$ cat src/rtl/demux_pkg.sv
// Shared types for the registered 1-to-4 demux: lane count, lane index and lane state.
// No logic; imported by the lane holding register and the top level.
package demux_pkg;
    localparam int LANES = 4;

    typedef logic [1:0] lane_sel_t;

    typedef enum logic {
        EMPTY = 1'b0,
        FULL  = 1'b1
    } lane_state_t;
endpackage

$ cat src/rtl/demux_lane.sv
// One destination lane: a holding register plus valid flag, loaded 1 cycle after fill.
// Backpressure: holds its word until drained; a same-cycle fill replaces the word with no bubble.
module demux_lane
    import demux_pkg::*;
#(
    parameter int WIDTH = 16
) (
    input  logic             clk_i,
    input  logic             rst_i,
    input  logic             fill_i,
    input  logic             drain_i,
    input  logic [WIDTH-1:0] data_i,
    output logic             valid_o,
    output logic [WIDTH-1:0] data_o
);
    lane_state_t      state_q, state_d;
    logic [WIDTH-1:0] data_q, data_d;

    always_comb begin
        state_d = state_q;
        data_d  = data_q;
        if (fill_i) begin
            state_d = FULL;
            data_d  = data_i;
        end else if (drain_i) begin
            // data is left in place after a drain; only the flag clears
            state_d = EMPTY;
        end
    end

    always_ff @(posedge clk_i) begin
        if (rst_i) begin
            state_q <= EMPTY;
            data_q  <= '0;
        end else begin
            state_q <= state_d;
            data_q  <= data_d;
        end
    end

    assign valid_o = (state_q == FULL);
    assign data_o  = data_q;
endmodule

$ cat src/rtl/one_four_demux_reg.sv
// Registered 1-to-4 demux: steers data_in to lane 'select', 1 cycle to out_valid; per-lane valid/ready.
// in_ready follows only the selected lane. Define DEMUX_CNT_EN to add the wrapping xfer_cnt accept counter.
module one_four_demux_reg
    import demux_pkg::*;
#(
    parameter int WIDTH = 16
) (
    input  logic                        Clk,
    input  logic                        Reset,
    input  lane_sel_t                   select,
    input  logic                        in_valid,
    output logic                        in_ready,
    input  logic [WIDTH-1:0]            data_in,
    output logic [LANES-1:0]            out_valid,
    input  logic [LANES-1:0]            out_ready,
    output logic [LANES-1:0][WIDTH-1:0] data_out
`ifdef DEMUX_CNT_EN
    ,
    output logic [15:0]                 xfer_cnt
`endif
);
    logic             accept;
    logic [LANES-1:0] fill;
    logic [LANES-1:0] drain;

    assign in_ready = !out_valid[select] || out_ready[select];
    assign accept   = in_valid && in_ready;
    assign drain    = out_valid & out_ready;

    always_comb begin
        fill = '0;
        if (accept) begin
            fill[select] = 1'b1;
        end
    end

    for (genvar i = 0; i < LANES; i++) begin : g_lane
        demux_lane #(
            .WIDTH(WIDTH)
        ) u_lane (
            .clk_i  (Clk),
            .rst_i  (Reset),
            .fill_i (fill[i]),
            .drain_i(drain[i]),
            .data_i (data_in),
            .valid_o(out_valid[i]),
            .data_o (data_out[i])
        );
    end

`ifdef DEMUX_CNT_EN
    logic [15:0] xfer_cnt_q, xfer_cnt_d;

    assign xfer_cnt_d = accept ? xfer_cnt_q + 16'd1 : xfer_cnt_q;

    always_ff @(posedge Clk) begin
        if (Reset) begin
            xfer_cnt_q <= '0;
        end else begin
            xfer_cnt_q <= xfer_cnt_d;
        end
    end

    assign xfer_cnt = xfer_cnt_q;
`endif
endmodule

$ cat config.mk
export PLATFORM = asap7
export DESIGN_NAME = one_four_demux_reg
export DESIGN_NICKNAME = d
export VERILOG_FILES = /design/src/rtl/demux_pkg.sv /design/src/rtl/demux_lane.sv /design/src/rtl/one_four_demux_reg.sv
export SDC_FILE = /design/constraint.sdc
export NUM_CORES = 1
export LEC_CHECK = 0
export BUFFER_PORTS_ARGS = -buffer_cell BUFx2_ASAP7_75t_R
export CORE_MARGIN = 1.2
export CORE_UTILIZATION = 45
export CORNER = BC
export CTS_BUF_LIST = BUFx16f_ASAP7_75t_R
export DETAILED_ROUTE_END_ITERATION = 10
export HOLD_SLACK_MARGIN = 10.0
export MAX_ROUTING_LAYER = M5
export PLACE_DENSITY = 0.71
export SYNTH_ARGS = -nofsm -noshare
export SYNTH_HDL_FRONTEND = slang
export SYNTH_SLANG_ARGS = --single-unit
$ cat constraint.sdc
# times in ps, capacitances in fF
create_clock -name Clk -period 420 [get_ports Clk]
set_input_delay 21 -clock Clk [delete_from_list [all_inputs] [get_ports Clk]]
set_output_delay 21 -clock Clk [all_outputs]
set_load 2 [all_outputs]
# Word level (Yosys, flattened, before mapping)
# Index checks and enable logic that the tools add are counted.
# totals
reg_bits	68
latchBits	0
ramBits	0
rom_bits	0
input_bits	25
out_inout_bits	69
n_memories	0
# op_classes
n_addsub	0
mul	0
div_mod_pow	0
n_lt_le_gt_ge	2
eq_ne	0
n_shift	0
mux	15
bitwise_logic	1
n_reduce_logical	8
# op_table
op	n
1-bit two-way mux	11
2-bit nonzero test	4
4-bit bitwise AND	1
1-bit binary-select mux with 2-bit select	2
4-bit two-way mux	1
2-bit by 3-bit less-than comparator with 1-bit output, second input constant	1
1-bit demux with 2-bit select	1
2-bit by 1-bit greater-or-equal comparator with 1-bit output, second input constant	1
1-bit logical AND	2
1-bit logical NOT	1
1-bit logical OR	1

# Longest topological paths before layout
# depth
depth_word	7
depth_mapped	6
mapped_depth_nobuf	4

# Modules after synthesis
# Synthesis repeated with hierarchy kept, for this count alone.
# hier_totals
cells_unflattened	377
area_unflattened_um2	46.423
# modules_own_cells
module	n_inst	cells_per_inst	area_per_inst_um2	seq_area_each_um2
demux_lane	4	89	11.183	4.957
one_four_demux_reg	1	21	1.691	0.000

# Worst setup path after synthesis
# Ideal clock, no wire load.
# synth_timing
path_type	flip-flop to flip-flop
from	reg g_lane[0].u_lane.state_q
to	reg g_lane[0].u_lane.data_q[5]
setup_time_ps	14.1
t_arrival_ps	134.5
setup_slack_ps	271.4
path_stages_with_launch	7
n_path_buf	2
period_less_slack_ps	148.6
path_cell_list	DFFHQNx1 -> OR2x2 -> INVx1 -> OR4x1 -> BUFx6f -> BUFx6f -> OAI21x1
# synth_between
elab_chain_cells	6
# synth_lines
element	line_no	text
start: declaration	demux_lane.sv:16	lane_state_t state_q, state_d;
start signal: assignment	demux_lane.sv:36	state_q <= state_d;
1-bit binary-select mux with 2-bit select	one_four_demux_reg.sv:26	assign in_ready = !out_valid[select] || out_ready[select];
1-bit two-way mux (implied by the code)	one_four_demux_reg.sv:26	
1-bit logical NOT	one_four_demux_reg.sv:26	
1-bit logical OR	one_four_demux_reg.sv:26	
1-bit logical AND	one_four_demux_reg.sv:27	assign accept = in_valid && in_ready;
4-bit two-way mux	one_four_demux_reg.sv:32	if (accept) begin
end signal: assignment	demux_lane.sv:37	data_q <= data_d;
end: declaration	demux_lane.sv:17	logic [WIDTH-1:0] data_q, data_d;
# Every way passes these cells. The select of a mux whose other input is x is not followed.
# A chain may end at the register's enable or synchronous reset.

==> metrics.cfg <==
[clock_network]
h-tree-depth = 3
insertion_delay_ps = 35
cts_buffer_depth = 2
cts_tree = built
root_buffer = BUFx16f
clock-sinks = 68
cts_resized = 0
ctsHoldBuffers = 2
cts_buffers = 9
clkTransAtPathRegs_ps = 9
cts_setup_buffers = 0

[die]
num_io_pins = 94
design.die.area_um2 = 147
die_y_um = 12.1
start_util_pct = 46.5
rows = 35
core_um2 = 91.3
dieWidth_um = 12.1

[detailed_routing]
wl_m2_um = 371
drt_iter0_drc = 68
dr_total_vias = 3104
route.m3.wl_um = 430
ant_nets = 0
via_per_inst = 6.36
wl_m4_um = 82
drcViolationCount = 0
wirelength_um = 940
drt_pass1_iterations = 4
wl_per_cell_um = 1.93

[layout]
utilization_pct = 57.4
layout_common_cells = BUFx2, INVx1, DFFHQNx1
antenna_cells = 0
syn2layout_area_growth_pct = 23.6
final_common_cell = BUFx2
nets = 440
layout-drive-gt1-share_pct = 31.1

[synth]
netlist_instances = 330
synth_area_per_cell_um2 = 0.129
yosys.area.top_type = DFFHQNx1
synth_ff_type = DFFHQNx1
synth_area_um2 = 42.4
syn_nets = 355
synthDistinctLibCells = 24
ys_seq_area_share_pct = 46.7
synth_area_leaders = DFFHQNx1, OAI21x1, OR3x1, INVx1, NAND2x1
yosys_warnings = 1
yosys_register_bits = 68
ys_async_sr_fraction_pct = 0
synth_top_area_share_pct = 46.7

[pwr]
p_int_uw = 480
p_seq_share_pct = 41.9
total_power_uw = 630
peakVddDrop_uv = 4190
pwr-share-comb_pct = 9.9
power_frac_clock_pct = 48.2
sw_frac_of_total_pct = 23.8
leakagePower_nw = 32.7
p_sw_uw = 150
pwr_density_cell_nw_per_um2 = 12000

[worst_setup_path]
start_kind = primary input
crit_start = Reset
critPathMaxFanout = 67
cp-end-kind = flip-flop
rr_startpoint = g_lane[0].u_lane.valid_o$_SDFFE_PP0P_
crit_required_ps = 441
cp.arrival_ps = 237
critical_path_class = primary input to flip-flop

[global_route]
grt_first_pass_wirelength_mm = 1.48
grt.overflow.total = 0
grtUsageTotal_pct = 10.2
grt_pass1_vias = 2983
grt_max_degree = 68

[min_path]
hp-class = primary input to flip-flop
worstHoldStart = data_in[11]

[placement]
dpl.hpwl_um = 634
gp_congestion = 0.571
pre_cts_slack_ps = 178
port_buffers = 93

[sta]
fmax_mhz = 4630
tightestPinTransition_ps = 183
fin_setup_tns_ps = 0
rsz0062_at_grt = false
setup_ws_ps = 204
period_share_pct = 51.5
finalSetupViolCount = 0
slew_viol_final = 0
finalHoldViolations = 0
slew_headroom_pct = 42.7
finalCriticalPeriod_ps = 216
fin_skew_ps = 2.00

[run]
maxCapViolations = 0

[outcome]
status = finished, final reports clean

==> flip-flops by register name, summed over array words and instances, names as in the netlist <==
register,cells
g_lane.u_lane.valid_o,4
g_lane.u_lane.data_o,64
==> cell usage after synthesis (2+ instances only) <==
master / number
INVx1: 71
DFFHQNx1: 68
OAI21x1: 64
OR3x1: 60
NAND2x1: 16
BUFx2: 10
BUFx3: 6
OR3x4: 6
AND4x2: 3
BUFx6f: 3
OA21x2: 3
OR2x2: 3
AOI21x1: 2
BUFx4f: 2
NAND2x2: 2
OA211x2: 2
OR4x1: 2
==> stage by stage <==
step	instance area (um^2)	hold slack (ps)	cells
5_1_grt	52.5	10.9	488
6_report	52.5	11.1	488
4_1_cts	52.4	10.0	487
2_1_floorplan	42.4	30.7	330
3_3_place_gp	49.1	42.8	471
3_5_place_dp	49.1	42.6	471
==> worst max-delay path: stages <==
cell and delay, ps:
BUFx2 61, INVx2 77, NAND2x1 33, OAI21x1 16
==> cell families (layout without fill, tap and decap cells) <==
logic type / after synthesis / after routing / share of synthesized area, %
AOI/OAI and AO/OA: 72 / 72 / 19.6
and+or+nand+nor: 95 / 95 / 20.9
DFF: 68 / 68 / 46.7
buffers and inverters: 95 / 183 / 12.8
==> worst paths after layout <==
| path | to | cells after the start | slack, ps |
|---|---|---|---|
| max reg2reg | g_lane[0].u_lane.data_o[15]$_SDFFE_PP0P_ | 4 | 237 |
| min | g_lane[0].u_lane.data_o[11]$_SDFFE_PP0P_ | 3 | 11 |
| max | g_lane[1].u_lane.data_o[6]$_SDFFE_PP0P_ | 4 | 204 |
| min reg2reg | g_lane[3].u_lane.data_o[0]$_SDFFE_PP0P_ | 2 | 43 |
==> power groups by stage <==
stage               logic (mW)  clock network, mW  registers [mW]
finish                  0.0622              0.304           0.264
floorplan               0.0455                  0           0.269
detailed placement      0.0619                  0           0.270
global route            0.0652              0.312           0.264
global placement        0.0615                  0           0.270
CTS                     0.0625              0.304           0.265
==> layout make-up <==
class                           count  area, um^2
Fill cell                         507        38.9
Sequential cell                    68        19.8
Multi-Input combinational cell    167        17.2
Timing Repair Buffer               96        7.00
Inverter                           73        3.24
Clock buffer                        9        2.89
Tap cell                           70        2.04
Clock inverter                      5       0.277
==> routing by layer <==
layer	share of wire, %	vias to the layer above	track usage (%)
M1	-	1217	-
M2	39	1592	18.6
M3	46	227	14.3
M4	8.7	68	2.04
M5	5.9	0	3.69
M6	0	0	-
M7	0	-	-
Note: power is estimated with default switching activity, not from simulation.
